`src/rtl/alu_exec_stage.sv`:
```
// rtl/alu_exec_stage.sv - RV32I execute stage: operand bypass, ALU and one output register on a valid/ready handshake
// Keeps a retired-instruction counter; flush kills the held instruction.
module alu_exec_stage #(
  parameter int XLEN  = 32,
  parameter int CNT_W = 32
) (
  input  logic             clk,
  input  logic             rst,
  input  logic             in_valid,
  output logic             in_ready,
  input  logic [3:0]       in_aluop,
  input  logic             in_itype,
  input  logic [4:0]       in_rs1_idx,
  input  logic [4:0]       in_rs2_idx,
  input  logic [XLEN-1:0]  in_rs1_data,
  input  logic [XLEN-1:0]  in_rs2_data,
  input  logic [XLEN-1:0]  in_imm,
  input  logic [4:0]       in_rd,
  input  logic             in_we,
  input  logic             flush,
  output logic             out_valid,
  input  logic             out_ready,
  output logic [XLEN-1:0]  out_result,
  output logic [4:0]       out_rd,
  output logic             out_we,
  output logic [CNT_W-1:0] retired_cnt
);

  localparam logic [3:0] ALU_ADD    = 4'd0;
  localparam logic [3:0] ALU_SUB    = 4'd1;
  localparam logic [3:0] ALU_SLL    = 4'd2;
  localparam logic [3:0] ALU_SLT    = 4'd3;
  localparam logic [3:0] ALU_SLTU   = 4'd4;
  localparam logic [3:0] ALU_XOR    = 4'd5;
  localparam logic [3:0] ALU_SRL    = 4'd6;
  localparam logic [3:0] ALU_SRA    = 4'd7;
  localparam logic [3:0] ALU_OR     = 4'd8;
  localparam logic [3:0] ALU_AND    = 4'd9;
  localparam logic [3:0] ALU_COPY_B = 4'd10;

  logic             valid_q, valid_d;
  logic [XLEN-1:0]  result_q, result_d;
  logic [4:0]       rd_q, rd_d;
  logic             we_q, we_d;
  logic [CNT_W-1:0] cnt_q, cnt_d;

  logic             load;
  logic             retire;
  logic             fwd_ok;
  logic [XLEN-1:0]  op_a;
  logic [XLEN-1:0]  op_b;
  logic [4:0]       shamt;
  logic [XLEN-1:0]  alu_res;

  assign in_ready = !valid_q || out_ready;
  assign load     = in_valid && in_ready && !flush;
  assign retire   = valid_q && out_ready;

  // Only the instruction sitting in our own output register can be forwarded.
  assign fwd_ok = valid_q && we_q && (rd_q != 5'd0);
  assign op_a   = (fwd_ok && rd_q == in_rs1_idx) ? result_q : in_rs1_data;
  assign op_b   = in_itype ? in_imm :
                  ((fwd_ok && rd_q == in_rs2_idx) ? result_q : in_rs2_data);
  assign shamt  = op_b[4:0];

  always_comb begin
    alu_res = '0;
    case (in_aluop)
      ALU_ADD:    alu_res = op_a + op_b;
      ALU_SUB:    alu_res = op_a - op_b;
      ALU_SLL:    alu_res = op_a << shamt;
      ALU_SLT:    alu_res = {{(XLEN-1){1'b0}}, $signed(op_a) < $signed(op_b)};
      ALU_SLTU:   alu_res = {{(XLEN-1){1'b0}}, op_a < op_b};
      ALU_XOR:    alu_res = op_a ^ op_b;
      ALU_SRL:    alu_res = op_a >> shamt;
      ALU_SRA:    alu_res = $signed(op_a) >>> shamt;
      ALU_OR:     alu_res = op_a | op_b;
      ALU_AND:    alu_res = op_a & op_b;
      ALU_COPY_B: alu_res = op_b;
      default:    alu_res = '0;
    endcase
  end

  always_comb begin
    valid_d  = valid_q;
    result_d = result_q;
    rd_d     = rd_q;
    we_d     = we_q;
    cnt_d    = cnt_q + CNT_W'(retire);
    if (retire) begin
      valid_d = 1'b0;
    end
    if (load) begin
      valid_d  = 1'b1;
      result_d = alu_res;
      rd_d     = in_rd;
      we_d     = in_we;
    end
    // Flush wins, but a retire in the same cycle was already consumed and still counts.
    if (flush) begin
      valid_d = 1'b0;
    end
  end

  always_ff @(posedge clk or posedge rst) begin
    if (rst) begin
      valid_q  <= 1'b0;
      result_q <= '0;
      rd_q     <= '0;
      we_q     <= 1'b0;
      cnt_q    <= '0;
    end else begin
      valid_q  <= valid_d;
      result_q <= result_d;
      rd_q     <= rd_d;
      we_q     <= we_d;
      cnt_q    <= cnt_d;
    end
  end

  assign out_valid   = valid_q;
  assign out_result  = result_q;
  assign out_rd      = rd_q;
  assign out_we      = we_q && valid_q;
  assign retired_cnt = cnt_q;

endmodule
```
`config.mk`:
```
export PLATFORM = asap7
export DESIGN_NAME = alu_exec_stage
export DESIGN_NICKNAME = d
export VERILOG_FILES = /design/src/rtl/alu_exec_stage.sv
export SDC_FILE = /design/constraint.sdc
export NUM_CORES = 1
export LEC_CHECK = 0
export ABC_AREA = 0
export BUFFER_PORTS_ARGS = -buffer_cell BUFx2_ASAP7_75t_R
export CAP_MARGIN = 40
export CORE_AREA = 1 1 28.1 28.3
export CORNER = BC
export CTS_BUF_LIST = BUFx4_ASAP7_75t_R
export CTS_CLUSTER_DIAMETER = 40
export DETAILED_ROUTE_END_ITERATION = 6
export DIE_AREA = 0 0 29.1 29.3
export PLACE_DENSITY = 0.66
export SLEW_MARGIN = 0
export SYNTH_ARGS = -nofsm -noshare
export SYNTH_HDL_FRONTEND = slang
export SYNTH_SLANG_ARGS = --single-unit
```
`constraint.sdc`:
```
# times in ps, capacitances in fF
create_clock -name clk -period 1529 [get_ports clk]
set_input_delay 152.9 -clock clk [delete_from_list [all_inputs] [get_ports clk]]
set_output_delay 152.9 -clock clk [all_outputs]
set_load 2 [all_outputs]
```
`asap7_excerpts/config.mk`:
```
# Excerpt of asap7/config.mk
# The design's config.mk overrides what is set with ?=.
export DONT_USE_CELLS          = *x1p*_ASAP7* *xp*_ASAP7*
export DONT_USE_CELLS          += SDF* ICG*
export MIN_ROUTING_LAYER       ?= M2
export MIN_CLK_ROUTING_LAYER   ?= M4
export MAX_ROUTING_LAYER       ?= M7
```
`asap7_excerpts/tech.lef`:
```
# Excerpt of asap7/lef/asap7_tech_1x_201209.lef
LAYER M2
  TYPE ROUTING ;
  DIRECTION HORIZONTAL ;
  WIDTH 0.018 ;
  PITCH 0.045 0.036 ;
END M2
LAYER M3
  TYPE ROUTING ;
  DIRECTION VERTICAL ;
  PITCH 0.036 ;
  WIDTH 0.018 ;
END M3
LAYER M4
  TYPE ROUTING ;
  DIRECTION HORIZONTAL ;
  PITCH 0.048 ;
  WIDTH 0.024 ;
END M4
LAYER M5
  TYPE ROUTING ;
  DIRECTION VERTICAL ;
  PITCH 0.048 ;
  WIDTH 0.024 ;
END M5
LAYER M6
  TYPE ROUTING ;
  DIRECTION HORIZONTAL ;
  PITCH 0.064 ;
  WIDTH 0.032 ;
END M6
LAYER M7
  TYPE ROUTING ;
  DIRECTION VERTICAL ;
  PITCH 0.064 ;
  WIDTH 0.032 ;
  TYPE ROUTING ;
  DIRECTION VERTICAL ;
END M7
# Excerpt of asap7/lef/asap7sc7p5t_28_R_1x_220121a.lef
SITE asap7sc7p5t
  CLASS CORE ;
  SIZE 0.054 BY 0.270 ;
END asap7sc7p5t
```
`asap7_excerpts/setRC.tcl`:
```
# Excerpt of asap7/setRC.tcl
# kohm/um and fF/um, for estimates until the routed wires are extracted.
set_layer_rc -layer M2 -resistance 4.62311E-02 -capacitance 1.84542E-01
set_layer_rc -layer M3 -resistance 3.63251E-02 -capacitance 1.53955E-01
set_layer_rc -layer M4 -resistance 2.03083E-02 -capacitance 1.89434E-01
set_layer_rc -layer M5 -resistance 1.93005E-02 -capacitance 1.71593E-01
set_layer_rc -layer M6 -resistance 1.18619E-02 -capacitance 1.76146E-01
set_layer_rc -layer M7 -resistance 1.25311E-02 -capacitance 1.47030E-01
set_wire_rc -signal -resistance 3.23151E-02 -capacitance 1.73323E-01
set_wire_rc -clock -resistance 5.13971E-02 -capacitance 1.44549E-01
```
`asap7_excerpts/cells.lib`:
```
/* Excerpt of the cell library that the flow read, with its values unchanged. Cells: for some kinds
   of gate, the type with the most instances after synthesis (run 1). Some cells of the worst setup
   path after layout (run 1) are included. Delay tables are given for some arcs of that path, cut to
   the rows and columns near its slews and loads. Where several tables fit an arc's edges, the
   slowest sets its delay; tables that set no delay on this path are left out. Units and nominal
   conditions, the same in each file, are given once. Other cells, attributes and tables are
   omitted. */
/* asap7/lib/NLDM/asap7sc7p5t_AO_RVT_FF_nldm_211120.lib.gz */
library (asap7sc7p5t_AO_RVT_FF_nldm_211120) {
  delay_model : table_lookup;
  capacitive_load_unit (1,ff);
  leakage_power_unit : "1pW";
  time_unit : "1ps";
  voltage_unit : "1V";
  nom_temperature : 0;
  nom_voltage : 0.77;
  operating_conditions (PVT_0P77V_0C) {
    process : 1;
    temperature : 0;
    voltage : 0.77;
  }
  cell (AO21x1_ASAP7_75t_R) {
    area : 0.08748;
    leakage_power () {
      value : 82.0151;
    }
    pin (Y) {
      direction : output;
      function : "(A1 * A2) + (B)";
    }
    pin (A1) {
      direction : input;
      capacitance : 0.620008;
      rise_capacitance : 0.620008;
      fall_capacitance : 0.611597;
    }
    pin (A2) {
      direction : input;
      capacitance : 0.634173;
      rise_capacitance : 0.634173;
      fall_capacitance : 0.634001;
    }
    pin (B) {
      direction : input;
      capacitance : 0.634463;
      rise_capacitance : 0.626818;
      fall_capacitance : 0.634463;
    }
  }
}
/* asap7/lib/NLDM/asap7sc7p5t_INVBUF_RVT_FF_nldm_220122.lib.gz */
library (asap7sc7p5t_INVBUF_RVT_FF_nldm_211120) {
  lu_table_template (delay_template_7x7_x1) {
    variable_1 : input_net_transition;
    variable_2 : total_output_net_capacitance;
  }
  cell (BUFx16f_ASAP7_75t_R) {
    area : 0.32076;
    pin (Y) {
      direction : output;
      function : "A";
      timing () {
        related_pin : "A";
        timing_sense : positive_unate;
        timing_type : combinational;
        cell_rise (delay_template_7x7_x1) {
          index_1 ("40, 80, 160, 320");
          index_2 ("11.52, 23.04, 46.08");
          values ( \
            "23.3116, 26.1329, 31.077", \
            "28.6731, 31.6045, 36.6105", \
            "35.3562, 38.506, 43.7962", \
            "43.3387, 46.8634, 52.4107" \
          );
        }
      }
    }
    pin (A) {
      direction : input;
      capacitance : 2.5975;
      rise_capacitance : 2.59713;
      fall_capacitance : 2.5975;
    }
  }
  cell (BUFx2_ASAP7_75t_R) {
    area : 0.0729;
    leakage_power () {
      value : 86.9786;
    }
    pin (Y) {
      direction : output;
      function : "A";
    }
    pin (A) {
      direction : input;
      capacitance : 0.577042;
      rise_capacitance : 0.577042;
      fall_capacitance : 0.576706;
    }
  }
  cell (INVx2_ASAP7_75t_R) {
    area : 0.05832;
    pin (Y) {
      direction : output;
      function : "!A";
      timing () {
        related_pin : "A";
        timing_sense : negative_unate;
        timing_type : combinational;
        cell_rise (delay_template_7x7_x1) {
          index_1 ("40, 80, 160, 320");
          index_2 ("5.76, 11.52, 23.04, 46.08");
          values ( \
            "21.1601, 30.3434, 45.7047, 75.9444", \
            "28.4331, 40.8575, 59.4439, 89.9515", \
            "38.5863, 55.3843, 80.322, 117.479", \
            "52.6754, 75.2637, 109.333, 159.068" \
          );
        }
      }
    }
    pin (A) {
      direction : input;
      capacitance : 1.32045;
      rise_capacitance : 1.31949;
      fall_capacitance : 1.32045;
    }
  }
}
/* asap7/lib/NLDM/asap7sc7p5t_OA_RVT_FF_nldm_211120.lib.gz */
library (asap7sc7p5t_OA_RVT_FF_nldm_211120) {
  lu_table_template (delay_template_7x7_x1) {
    variable_1 : input_net_transition;
    variable_2 : total_output_net_capacitance;
  }
  cell (OA33x2_ASAP7_75t_R) {
    area : 0.1458;
    pin (Y) {
      direction : output;
      function : "(A1 * B1) + (A1 * B2) + (A1 * B3) + (A2 * B1) + (A2 * B2) + (A2 * B3) + (A3 * B1) + (A3 * B2) + (A3 * B3)";
      timing () {
        related_pin : "B1";
        timing_sense : positive_unate;
        timing_type : combinational;
        when : "(A1 * !A2 * !A3 * !B2 * !B3)";
        cell_fall (delay_template_7x7_x1) {
          index_1 ("5, 10");
          index_2 ("1.44, 2.88, 5.76");
          values ( \
            "26.1078, 29.4156, 34.6233", \
            "26.9047, 30.2024, 35.4102" \
          );
        }
      }
    }
    pin (A1) {
      direction : input;
      capacitance : 0.578531;
      rise_capacitance : 0.577624;
      fall_capacitance : 0.578531;
    }
    pin (A2) {
      direction : input;
      capacitance : 0.549407;
      rise_capacitance : 0.548142;
      fall_capacitance : 0.549407;
    }
    pin (A3) {
      direction : input;
      capacitance : 0.613542;
      rise_capacitance : 0.613542;
      fall_capacitance : 0.606359;
    }
    pin (B1) {
      direction : input;
      capacitance : 0.612837;
      rise_capacitance : 0.605274;
      fall_capacitance : 0.612837;
    }
    pin (B2) {
      direction : input;
      capacitance : 0.593412;
      rise_capacitance : 0.585787;
      fall_capacitance : 0.593412;
    }
    pin (B3) {
      direction : input;
      capacitance : 0.648884;
      rise_capacitance : 0.648884;
      fall_capacitance : 0.648572;
    }
  }
}
/* asap7/lib/NLDM/asap7sc7p5t_SIMPLE_RVT_FF_nldm_211120.lib.gz */
library (asap7sc7p5t_SIMPLE_RVT_FF_nldm_250407) {
  lu_table_template (delay_template_7x7) {
    variable_1 : input_net_transition;
    variable_2 : total_output_net_capacitance;
  }
  cell (AND2x2_ASAP7_75t_R) {
    area : 0.08748;
    pin (Y) {
      direction : output;
      function : "(A * B)";
      timing () {
        related_pin : "A";
        timing_sense : positive_unate;
        timing_type : combinational;
        cell_fall (delay_template_7x7) {
          index_1 ("40, 80");
          index_2 ("46.08, 92.16");
          values ( \
            "78.7589, 132.277", \
            "86.7175, 140.217" \
          );
        }
      }
    }
    pin (A) {
      direction : input;
      capacitance : 0.565527;
      rise_capacitance : 0.565527;
      fall_capacitance : 0.554236;
    }
    pin (B) {
      direction : input;
      capacitance : 0.577011;
      rise_capacitance : 0.576139;
      fall_capacitance : 0.577011;
    }
  }
  cell (FAx1_ASAP7_75t_R) {
    area : 0.20412;
    pin (CON) {
      direction : output;
      function : "(!A * !B) + (!A * !CI) + (!B * !CI)";
      timing () {
        related_pin : "CI";
        timing_sense : negative_unate;
        timing_type : combinational;
        when : "(A * !B)";
        cell_fall (delay_template_7x7) {
          index_1 ("80, 160");
          index_2 ("2.88, 5.76");
          values ( \
            "38.8998, 53.9053", \
            "49.3791, 69.267" \
          );
        }
      }
    }
    pin (SN) {
      direction : output;
      function : "(A * B * !CI) + (A * !B * CI) + (!A * B * CI) + (!A * !B * !CI)";
    }
    pin (A) {
      direction : input;
      capacitance : 2.04328;
      rise_capacitance : 2.04328;
      fall_capacitance : 2.0414;
    }
    pin (B) {
      direction : input;
      capacitance : 2.24198;
      rise_capacitance : 2.23871;
      fall_capacitance : 2.24198;
    }
    pin (CI) {
      direction : input;
      capacitance : 1.65129;
      rise_capacitance : 1.64904;
      fall_capacitance : 1.65129;
    }
  }
  cell (NAND2x1_ASAP7_75t_R) {
    area : 0.08748;
    cell_leakage_power : 73.0228;
    leakage_power () {
      value : 73.0228;
    }
    pin (Y) {
      direction : output;
      function : "(!A) + (!B)";
    }
    pin (A) {
      direction : input;
      capacitance : 1.07898;
      rise_capacitance : 1.07898;
      fall_capacitance : 1.04531;
    }
    pin (B) {
      direction : input;
      capacitance : 1.08055;
      rise_capacitance : 1.07894;
      fall_capacitance : 1.08055;
    }
  }
  cell (OR3x1_ASAP7_75t_R) {
    area : 0.08748;
    cell_leakage_power : 72.8067;
    leakage_power () {
      value : 72.8067;
    }
    pin (Y) {
      direction : output;
      function : "(A) + (B) + (C)";
    }
    pin (A) {
      direction : input;
      capacitance : 0.653695;
      rise_capacitance : 0.653695;
      fall_capacitance : 0.652467;
    }
    pin (B) {
      direction : input;
      capacitance : 0.613187;
      rise_capacitance : 0.60146;
      fall_capacitance : 0.613187;
    }
    pin (C) {
      direction : input;
      capacitance : 0.646268;
      rise_capacitance : 0.633163;
      fall_capacitance : 0.646268;
    }
  }
}
```
# Yosys cells after proc, flatten, opt, wreduce, memory -nomap -nowiden
# Cells that the tools add are included.
dict set report totals {
  word_cells 48
  input_bits 122
  register_bits 71
}
dict set report classes {
  n_reduce_logical 13
  n_mux 7
  bitwise 3
  n_eq_ne 12
  n_lt_le_gt_ge 2
  addsub 3
  n_shift 3
}
# op count
set ops {}
lappend ops {{32-bit one-hot mux with 11 select lines} 1}
lappend ops {{32-bit 2-to-1 mux} 3}
lappend ops {{32-bit less-than comparator} 2}
lappend ops {{32-bit by 1-bit adder with 32-bit output} 1}
lappend ops {{32-bit adder} 1}
lappend ops {{32-bit AND} 1}
lappend ops {{32-bit OR} 1}
lappend ops {{32-bit by 5-bit left shift with 32-bit output} 1}
lappend ops {{32-bit by 5-bit >> shifter with 32-bit output} 1}
lappend ops {{32-bit by 5-bit >>> shifter with 32-bit output} 1}
lappend ops {{32-bit subtractor} 1}
lappend ops {{32-bit bitwise XOR} 1}
lappend ops {{4-bit by 3-bit equality test with 1-bit output, second input constant} 4}
lappend ops {{4-bit equality test, second input constant} 3}
lappend ops {{5-bit equality test} 2}
lappend ops {{4-bit by 2-bit equality test with 1-bit output, second input constant} 2}
lappend ops {{1-bit logical AND} 7}
lappend ops {{5-bit nonzero test} 1}
lappend ops {{4-bit by 1-bit equality test with 1-bit output, second input constant} 1}
lappend ops {{4-bit logical NOT} 1}
lappend ops {{1-bit 2-to-1 mux} 3}
lappend ops {{3-bit nonzero test} 1}
lappend ops {{1-bit logical NOT} 2}
lappend ops {{1-bit logical OR} 1}

# Depth between registers and ports, before layout
# Gate-level depths: netlist (run 1).
dict set report depth {
  ltp_word 7
  ltp_mapped 21
}

# Least setup slack after synthesis (run 1)
# OpenSTA, ideal clock, no wires.
dict set report synth_timing {
  path_type {input-to-reg}
  start {input port in_rs2_idx[3]}
  end {register result_q[22], in the netlist out_result[22]}
  arrival_time_ps 595.5
  setup_ps 14.7
  path_buffers 3
  t_required_ps 1514.3
  slack_ps 918.8
  path_stages 19
  path_cell_list {XNOR2x2 OR5x1 BUFx3 OA31x2 AND2x2 INVx1 BUFx2 BUFx2 FAx1 AO21x1 OA33x2 OA211x2 OA211x2 OA21x2 OR3x1 AO21x1 XOR2x2 AO221x1 OA21x2}
}
dict set report synth_via {
  elab_chain_cells 6
}
# element line
set synth_rtl {}
lappend synth_rtl {{start, declared} 14} ;# input logic [4:0] in_rs2_idx,
lappend synth_rtl {{5-bit equality test *} 63} ;# ((fwd_ok && rd_q == in_rs2_idx) ? result_q : in_rs2_data);
lappend synth_rtl {{1-bit logical AND *} 63}
lappend synth_rtl {{32-bit 2-to-1 mux *} 63}
lappend synth_rtl {{32-bit 2-to-1 mux *} 62} ;# assign op_b = in_itype ? in_imm :
lappend synth_rtl {{32-bit subtractor, or another cell as far along} 70} ;# ALU_SUB: alu_res = op_a - op_b;
lappend synth_rtl {{32-bit one-hot mux with 11 select lines *} 68} ;# case (in_aluop)
lappend synth_rtl {{end signal, assigned} 114} ;# result_q <= result_d;
lappend synth_rtl {{end, declared} 42} ;# logic [XLEN-1:0] result_q, result_d;
# Every way passes the cells marked *; elsewhere a longest branch is shown, timed or not.
# A chain may end at the register's enable or synchronous reset.

# Final worst setup path (run 1)
dict set report layout_timing {
  start {input port in_itype}
  end {register result_q[0], in the netlist out_result[0]}
}
dict set report layout_via {
  elab_chain_cells 3
}
# element line
set layout_rtl {}
lappend layout_rtl {{start, declared} 12} ;# input logic in_itype,
lappend layout_rtl {{32-bit 2-to-1 mux *} 62}
lappend layout_rtl {{32-bit subtractor, or another cell as far along} 70}
lappend layout_rtl {{32-bit one-hot mux with 11 select lines *} 68}
# Marked as above.

# Cells and area after synthesis (run 1), for the excerpt's cell types
# cell count total_area_um2
set synth_cell_usage {}
lappend synth_cell_usage {AO21x1 199 17.409}
lappend synth_cell_usage {NAND2x1 190 16.621}
lappend synth_cell_usage {OR3x1 168 14.697}
lappend synth_cell_usage {BUFx2 150 10.935}
lappend synth_cell_usage {AND2x2 124 10.848}
lappend synth_cell_usage {OA33x2 4 0.583}
lappend synth_cell_usage {FAx1 2 0.408}
lappend synth_cell_usage {{types not in the excerpt (43)} 1446 182.206}
lappend synth_cell_usage {total 2283 253.707}

# Slew, load and delay along the final worst setup path (run 1)
# Extracted parasitics: loads include the wires, and delays are computed at the effective capacitance, not at the whole load.
dict set report layout_launch {
  path_type {input-to-reg}
  input_arrival_ps 152.9
}
# cell pins edge_in_out wire_delay_in_ps in_slew_ps output_load_fF cell_delay_ps t_out_ps
set layout_path_arcs {}
lappend layout_path_arcs {BUFx2 {A to Y} {fall to fall} 0.1 0.2 35.22 44.4 197.4}
lappend layout_path_arcs {INVx2 {A to Y} {fall to rise} 1.7 102.2 22.33 61.4 260.5}
lappend layout_path_arcs {BUFx16f {A to Y} {rise to rise} 2.2 93.4 34.63 29.5 292.1}
lappend layout_path_arcs {NAND2x1 {A to Y} {rise to fall} 7.0 32.2 2.31 12.8 311.9}
lappend layout_path_arcs {AO21x1 {B to Y} {fall to fall} 0.3 16.6 0.74 17.5 329.7}
lappend layout_path_arcs {BUFx3 {A to Y} {fall to fall} 0.1 10.3 31.76 33.1 362.9}
lappend layout_path_arcs {AND2x2 {A to Y} {fall to fall} 13.1 73.1 47.04 79.1 455.1}
lappend layout_path_arcs {INVx1 {A to Y} {fall to rise} 12.9 138.7 0.73 19.9 487.9}
lappend layout_path_arcs {BUFx3 {A to Y} {rise to rise} 0.1 24.9 47.21 49.1 537.1}
lappend layout_path_arcs {FAx1 {CI to CON} {rise to fall} 14.4 115.6 4.47 52.9 604.4}
lappend layout_path_arcs {AO21x1 {B to Y} {fall to fall} 0.5 72.0 0.81 25.6 630.4}
lappend layout_path_arcs {OA33x2 {B1 to Y} {fall to fall} 0.1 9.8 0.79 25.4 655.9}
lappend layout_path_arcs {OA211x2 {C to Y} {fall to fall} 0.1 11.0 1.82 29.7 685.7}
lappend layout_path_arcs {OA211x2 {A2 to Y} {fall to fall} 0.1 12.2 3.81 28.1 713.9}
lappend layout_path_arcs {OR2x2 {B to Y} {fall to fall} 1.1 18.3 2.69 22.3 737.3}
lappend layout_path_arcs {AO221x1 {B2 to Y} {fall to fall} 0.1 11.4 1.98 25.2 762.6}
lappend layout_path_arcs {AO21x1 {A1 to Y} {fall to fall} 0.5 15.8 3.26 24.0 787.1}
lappend layout_path_arcs {AO221x1 {B2 to Y} {fall to fall} 0.6 20.2 0.54 23.2 810.9}
lappend layout_path_arcs {OA211x2 {C to Y} {fall to fall} 0.0 7.8 1.29 27.7 838.6}
lappend layout_path_arcs {AOI21x1 {B to Y} {fall to rise} 0.1 10.7 0.68 9.1 847.8}
dict set report layout_capture {
  arrival_time_ps 847.9
  t_required_ps 1568.7
  slack_ps 720.8
}

==> results of run 1 <==
cell type report:
type	instances	area, sq um	share of cell area, %
Multi-Input combinational cell	1891	206	76.8
Sequential cell	71	26.9	10.1
Timing Repair Buffer	216	17.3	6.47
Tap cell	251	7.32	2.73
Inverter	127	5.58	2.09
Tie cell	71	3.11	1.16
Clock buffer	10	1.02	0.381
Clock inverter	6	0.744	0.278
metal layers:
layer | track usage (%) | up-vias | share of wire, %
M1 | - | 8721 | -
M2 | 27.9 | 13900 | 29
M3 | 26.0 | 3134 | 46
M4 | 6.17 | 498 | 19
M5 | 4.67 | 27 | 5.8
M6 | 0.0357 | 8 | 0.24
M7 | 0.229 | - | 0.19
power breakdown:
group	switching (mW)	total (mW)	internal (mW)
Clock	0.0344	0.0528	0.0184
Sequential	0.0176	0.0940	0.0764
Combinational	0.195	0.352	0.157
worst max path at each step:
stage | start | endpoint | cells after the start
finish | in_itype | out_result[0]$_DFFE_PP0P_ | 20
detailed placement | in_itype | out_result[20]$_DFFE_PP0P_ | 19
floorplan | in_rs2_idx[3] | out_result[22]$_DFFE_PP0P_ | 19
CTS | in_itype | out_result[20]$_DFFE_PP0P_ | 19
global route | in_itype | out_result[0]$_DFFE_PP0P_ | 20
global placement | in_itype | out_result[20]$_DFFE_PP0P_ | 19
logic make-up after synthesis:
family,count (synthesis),share of synthesized area [%]
and+or+nand+nor,894,32.6
AOI/OAI and AO/OA,874,40.7
buffers and inverters,320,8.42
xor gates and xnor gates,101,6.45
DFF,71,10.6
adders and majority gates,22,1.20
other,1,0.0172
Yosys cell counts (3+ instances only):
cell	count
NAND2x2	3
OA22x2	13
BUFx6f	11
NAND2x1	190
AOI22x1	36
NAND3x1	4
XOR2x2	21
AO32x1	63
AND2x2	124
OR2x2	66
OA33x2	4
BUFx4f	4
OA221x2	4
AND4x1	62
NOR2x1	61
AO211x2	9
AO221x1	42
AND3x1	95
AO22x1	21
AOI21x1	70
XNOR2x1	12
NOR3x1	5
OAI21x1	83
OR4x1	74
BUFx3	26
OR3x1	168
AO21x1	199
AO31x2	3
AND5x1	12
DFFASRHQNx1	71
MAJx2	20
INVx1	127
OA21x2	138
OAI22x1	8
OA31x2	24
XNOR2x2	68
BUFx2	150
OR5x1	27
AOI211x1	19
OA211x2	130
sequential cells by signal (all words and copies together) (netlist names):
register and count:
out_result 32, retired_cnt 32, out_rd 5, out_valid 1
we_q 1
metrics by stage:
stage	instances	instance area, sq um
CTS	2642	267
detailed placement	2626	266
global route	2643	268
finish	2643	268
global placement	2621	264
floorplan	2353	257
==> flow_summary.yaml, run 1 <==
grt:
  gr-total-overflow: 0
  grt_pass1_wl_um: 13900
  grt_pass1_vias: 22100
  grt_max_degree: 70
  grt_usage_pct: 13.3
clocking:
  clockRootBuffer: "BUFx4"
  cts_tree: "built"
  numCtsBuffers: 9
  htree_levels: 3
  clockBufferDepth: 2
  post_cts_resize_count: 0
  clock_latency_ps: 56
  cts_setup_buffers: 0
  cts.sinks: 71
  cts_hold_buf: 0
  clk_pin_slew_ps: 21
route:
  ant_nets: 0
  route.detailed.drc: 0
  first_pass_iters: 4
  wl_m2_um: 2870
  wirelength_um: 9960
  dr.first_iter.drc_count: 921
  num_vias: 26300
  wl_m4_um: 1850
  m3_wirelength_um: 4620
  vias_per_cell: 9.95
  wire_per_inst_um: 3.77
critical_path:
  worst-path-buf-inv: 6
  cp.required_ps: 1569
  r2r_slack_ps: 783
  cp-start-kind: "input pin"
  r2r_start: "out_rd[2]$_DFFE_PP0P_"
  critPathSlowestCell: "AND2x2"
  max_stage_delay_ps: 79
  crit_family: "buffers and inverters"
  reg2reg_to: "out_result[0]$_DFFE_PP0P_"
  cp_cell_sequence: "BUFx2, INVx2, BUFx16f, NAND2x1, AO21x1, BUFx3, AND2x2, INVx1, BUFx3, FAx1, AO21x1, OA33x2, OA211x2, OA211x2, OR2x2, AO221x1, AO21x1, AO221x1, OA211x2, AOI21x1"
  cp-end-kind: "flip-flop"
  worstSetupPathType: "in2reg"
  worstPathMaxFanout: 57
  worstRegToRegCells: 17
  cp_data_arrival_time_ps: 848
die:
  die_area_sq_um: 853
  fp.dieH_um: 29.3
  rows: 100
  io_pins: 194
  start_util_pct: 34.7
  fp.coreArea_sq_um: 730
  chipWidth_um: 29.1
timing:
  whs_ps: 42.4
  rsz0062_at_grt: "false"
  slew_headroom_pct: 39.5
  slew_violations: 0
  fin_skew_ps: 5.47
  min_period_ps: 808
  post-route-period-util_pct: 52.9
  max_freq_ghz: 1.24
  tightest_slew_ps: 194
  finalHoldViolCount: 0
  finalWorstSetupSlack_ps: 721
  setup_tns_ps: 0
  setup_viol: 0
synth:
  yosysSeqAreaShare_pct: 10.6
  post_synth_inst_count: 2283
  synth_top_area_share_pct: 10.6
  ys_warn_count: 1
  async_flop_share_pct: 100
  ys.flop_type: "DFFASRHQNx1"
  synthDistinctLibCells: 50
  avgSynthCellArea_sq_um: 0.111
  synth_seq_cells: 71
  synthTopCellsByArea: "DFFASRHQNx1 (11%), AO21x1 (6.9%), NAND2x1 (6.6%), OA211x2 (6.0%), OR3x1 (5.8%)"
  yosys.area.top_type: "DFFASRHQNx1"
  mappedNetlistArea_sq_um: 254
hold_path:
  holdPathEnd: "retired_cnt[29]$_DFF_PP0_"
  min_path_cells: 1
  min_from: "retired_cnt[29]$_DFF_PP0_"
  hold_path_class: "reg2reg"
placed_design:
  dp_slack_ps: 673
  gp_congestion: 0.695
  port_buffers: 193
  dpl.hpwl_um: 7790
cells_and_area:
  area_growth_syn_to_layout_pct: 5.49
  layout-drive-gt1-share_pct: 36.5
  nets: 2511
  final_common_cell: "AO21x1"
  final_util_pct: 36.6
  final_cell_mix: "AO21x1 (199), BUFx2 (193), NAND2x1 (189)"
  diodes: 0
  fillers: 3652
flow_run:
  drv_cap: 0
power:
  leakage_nw: 161
  p_per_area_mw_per_mm2: 1870
  ir_drop_mv: 0.578
  p_total_mw: 0.499
status:
  status: "finished clean"
Power figures use the tool's default switching activity.
==> run 2: changes to the inputs <==
--- a/config.mk
+++ b/config.mk
@@ -5,16 +5,16 @@
 export SDC_FILE = /design/constraint.sdc
 export NUM_CORES = 1
 export LEC_CHECK = 0
-export ABC_AREA = 0
+export ABC_AREA = 1
 export BUFFER_PORTS_ARGS = -buffer_cell BUFx2_ASAP7_75t_R
 export CAP_MARGIN = 40
-export CORE_AREA = 1 1 28.1 28.3
+export CORE_AREA = 1 1 28.6 28.8
 export CORNER = BC
 export CTS_BUF_LIST = BUFx4_ASAP7_75t_R
 export CTS_CLUSTER_DIAMETER = 40
 export DETAILED_ROUTE_END_ITERATION = 6
-export DIE_AREA = 0 0 29.1 29.3
-export PLACE_DENSITY = 0.66
+export DIE_AREA = 0 0 29.6 29.8
+export PLACE_DENSITY = 0.67
 export SLEW_MARGIN = 0
 export SYNTH_ARGS = -nofsm -noshare
 export SYNTH_HDL_FRONTEND = slang
==> constraint.sdc (replaced) <==
# times in ps, capacitances in fF
create_clock -name clk -period 710 [get_ports clk]
set_input_delay 71 -clock clk [delete_from_list [all_inputs] [get_ports clk]]
set_output_delay 71 -clock clk [all_outputs]
set_load 2 [all_outputs]
==> flow_summary.yaml, run 2 <==
clocking:
  clk_pin_slew_ps: 25
  cts.sinks: 71
  numCtsBuffers: 9
  clockBufferDepth: 2
  cts_setup_buffers: 0
  post_cts_resize_count: 0
  htree_levels: 3
  cts_hold_buf: 0
  clockRootBuffer: "BUFx4"
  cts_tree: "built"
  clock_latency_ps: 57
grt:
  grt_pass1_vias: 20100
  grt_util_m3_pct: 22.5
  gr-total-overflow: 0
  grt_usage_pct: 12.1
  grt_util_m4_pct: 5.63
  grt_pass1_wl_um: 12800
  busiest_layer: "M2"
  grt_max_degree: 81
  use_m2_pct: 29.0
flow_run:
  drv_cap: 0
critical_path:
  worst-path-buf-inv: 3
  cp-end-kind: "flip-flop"
  max_stage_delay_ps: 64
  cp.required_ps: 751
  worstPathMaxFanout: 63
  crit_path_frequent_cell: "OAI21x1"
  worstSetupPathType: "reg2reg"
  cp_cell_sequence: "NAND3x1, OAI21x1, NOR3x2, OAI21x1, OAI21x1, BUFx6f, NOR2x1, INVx1, FAx1, INVx1, AOI21x1, OAI21x1, OAI21x1, NAND2x1, NAND2x1, AOI21x1, AOI21x1, OAI21x1, AOI21x1"
  cp_data_arrival_time_ps: 616
  crit_family: "compound AO/OA/AOI/OAI gates"
  critPathSlowestCell: "DFFASRHQNx1"
  cp-start-kind: "flip-flop"
cells_and_area:
  layout-drive-gt1-share_pct: 22.3
  final_cell_mix: "OAI21x1 (361), AOI21x1 (352), NAND2x1 (338)"
  area_growth_syn_to_layout_pct: 7.95
  nets: 2825
  fin_cells: 2962
  finalInstanceArea_sq_um: 285
  final_common_cell: "OAI21x1"
  final_util_pct: 37.5
  diodes: 0
synth:
  synthTopCellsByArea: "OAI21x1 (16%), AOI21x1 (16%), NAND2x1 (11%), NOR2x1 (11%), DFFASRHQNx1 (10%)"
  yosysSeqAreaShare_pct: 10.2
  async_flop_share_pct: 100
  synthTopCellsByCount: "OAI21x1 (361), AOI21x1 (352), NAND2x1 (338)"
  yosys.area.top_type: "OAI21x1"
  synth_most_common_cell: "OAI21x1"
  ys_warn_count: 1
  mappedNetlistArea_sq_um: 264
  synth_seq_cells: 71
  synth_top_area_share_pct: 16.0
  synthDistinctLibCells: 47
  ys.flop_type: "DFFASRHQNx1"
  post_synth_inst_count: 2509
  avgSynthCellArea_sq_um: 0.105
power:
  leakage_nw: 168
  p_int_mw: 0.465
  p_sw_mw: 0.604
  p_sw_share_pct: 56.5
  ir_drop_mv: 1.20
  combPwrFrac_pct: 70.7
  p_clk_share_pct: 11.5
  share_seq_of_total_power_pct: 17.8
  p_per_area_mw_per_mm2: 3760
die:
  chipWidth_um: 29.6
  start_util_pct: 34.8
  io_pins: 194
  rows: 102
  fp.coreArea_sq_um: 758
  fp.dieH_um: 29.8
  die_area_sq_um: 882
timing:
  post-route-period-util_pct: 80.9
  whs_ps: 24.8
  finalHoldViolCount: 0
  max_freq_ghz: 1.74
  slew_violations: 0
  rsz0062_at_grt: "false"
  min_period_ps: 575
  slew_headroom_pct: 27.6
  setup_tns_ps: 0
  tightest_slew_ps: 232
  setup_viol: 0
  fin_skew_ps: 6.26
placed_design:
  place_inst: 2946
  dpl.hpwl_um: 7450
  port_buffers: 193
  gp_congestion: 0.673
  placed_area_sq_um: 282
route:
  wire_per_inst_um: 3.06
  dr.first_iter.drc_count: 480
  wirelength_um: 9080
  route.detailed.drc: 0
  ant_nets: 0
  num_vias: 23900
  first_pass_iters: 4
  vias_per_cell: 8.07
hold_path:
  hold_path_class: "in2reg"
status:
  status: "finished clean"
## run 2: final timing paths
path                                                 from                         end  slack [ps]  cells past startpoint
max in group asynchronous                             rst  out_result[19]$_DFFE_PP0P_         568                      3
worst max register to register      out_rd[2]$_DFFE_PP0P_  out_result[22]$_DFFE_PP0P_         135                     19
worst max-delay path                out_rd[2]$_DFFE_PP0P_  out_result[22]$_DFFE_PP0P_         135                     19
worst min register to register  retired_cnt[27]$_DFF_PP0_   retired_cnt[27]$_DFF_PP0_          52                      1
worst min-delay path                             in_rd[2]       out_rd[2]$_DFFE_PP0P_          25                      2
min in group asynchronous                             rst            we_q$_DFFE_PP0P_          43                      2
## run 2: metal layers
metal  wire length [um]  part of all wire (%)
M3                 4050                    45
M5                  236                   2.6
M6                    3                 0.033
M2                 3240                    36
M7                    5                 0.055
M4                 1540                    17
## run 2: cells by family after synthesis
logic type,count (synthesis),share of synthesized area [%]
flops,71,10.2
other cells,1,0.0166
buf+inv,409,8.70
xor+xnor,98,5.97
fa+ha+maj,4,0.254
simple gates,949,33.4
compound gates,977,41.4
## run 2: final cells by class
type / instances / area (sq um)
clock buffer: 9 / 0.919
sequential: 71 / 26.9
fill: 3948 / 474
multi-input combinational: 2028 / 214
timing repair buffer: 216 / 17.2
tap: 256 / 7.46
inverter: 304 / 13.5
clock inverter: 7 / 1.68
tie: 71 / 3.11
## run 2: power by group through the flow
| stage | logic [mW] | clock network, mW | registers, mW |
|---|---|---|---|
| detailed placement | 0.742 | 0 | 0.193 |
| CTS | 0.744 | 0.125 | 0.190 |
| global route | 0.778 | 0.130 | 0.191 |
| finish | 0.756 | 0.123 | 0.190 |
| floorplan | 0.618 | 0 | 0.186 |
| global placement | 0.739 | 0 | 0.193 |
## run 2: worst register-to-register path, delay by kind of cell, from the launching register on
family | cells | stage delay (ps)
simple gates | 5 | 212
buf+inv | 3 | 63
fa+ha+maj | 1 | 33
flops | 1 | 64
compound gates | 10 | 188
## run 2: per-stage QoR
stage | power (mW) | setup WS (ps)
6_report | 1.07 | 135
5_1_grt | 1.10 | 132
4_1_cts | 1.06 | 165
3_5_place_dp | 0.935 | 172
3_3_place_gp | 0.932 | 174
2_1_floorplan | 0.805 | 258
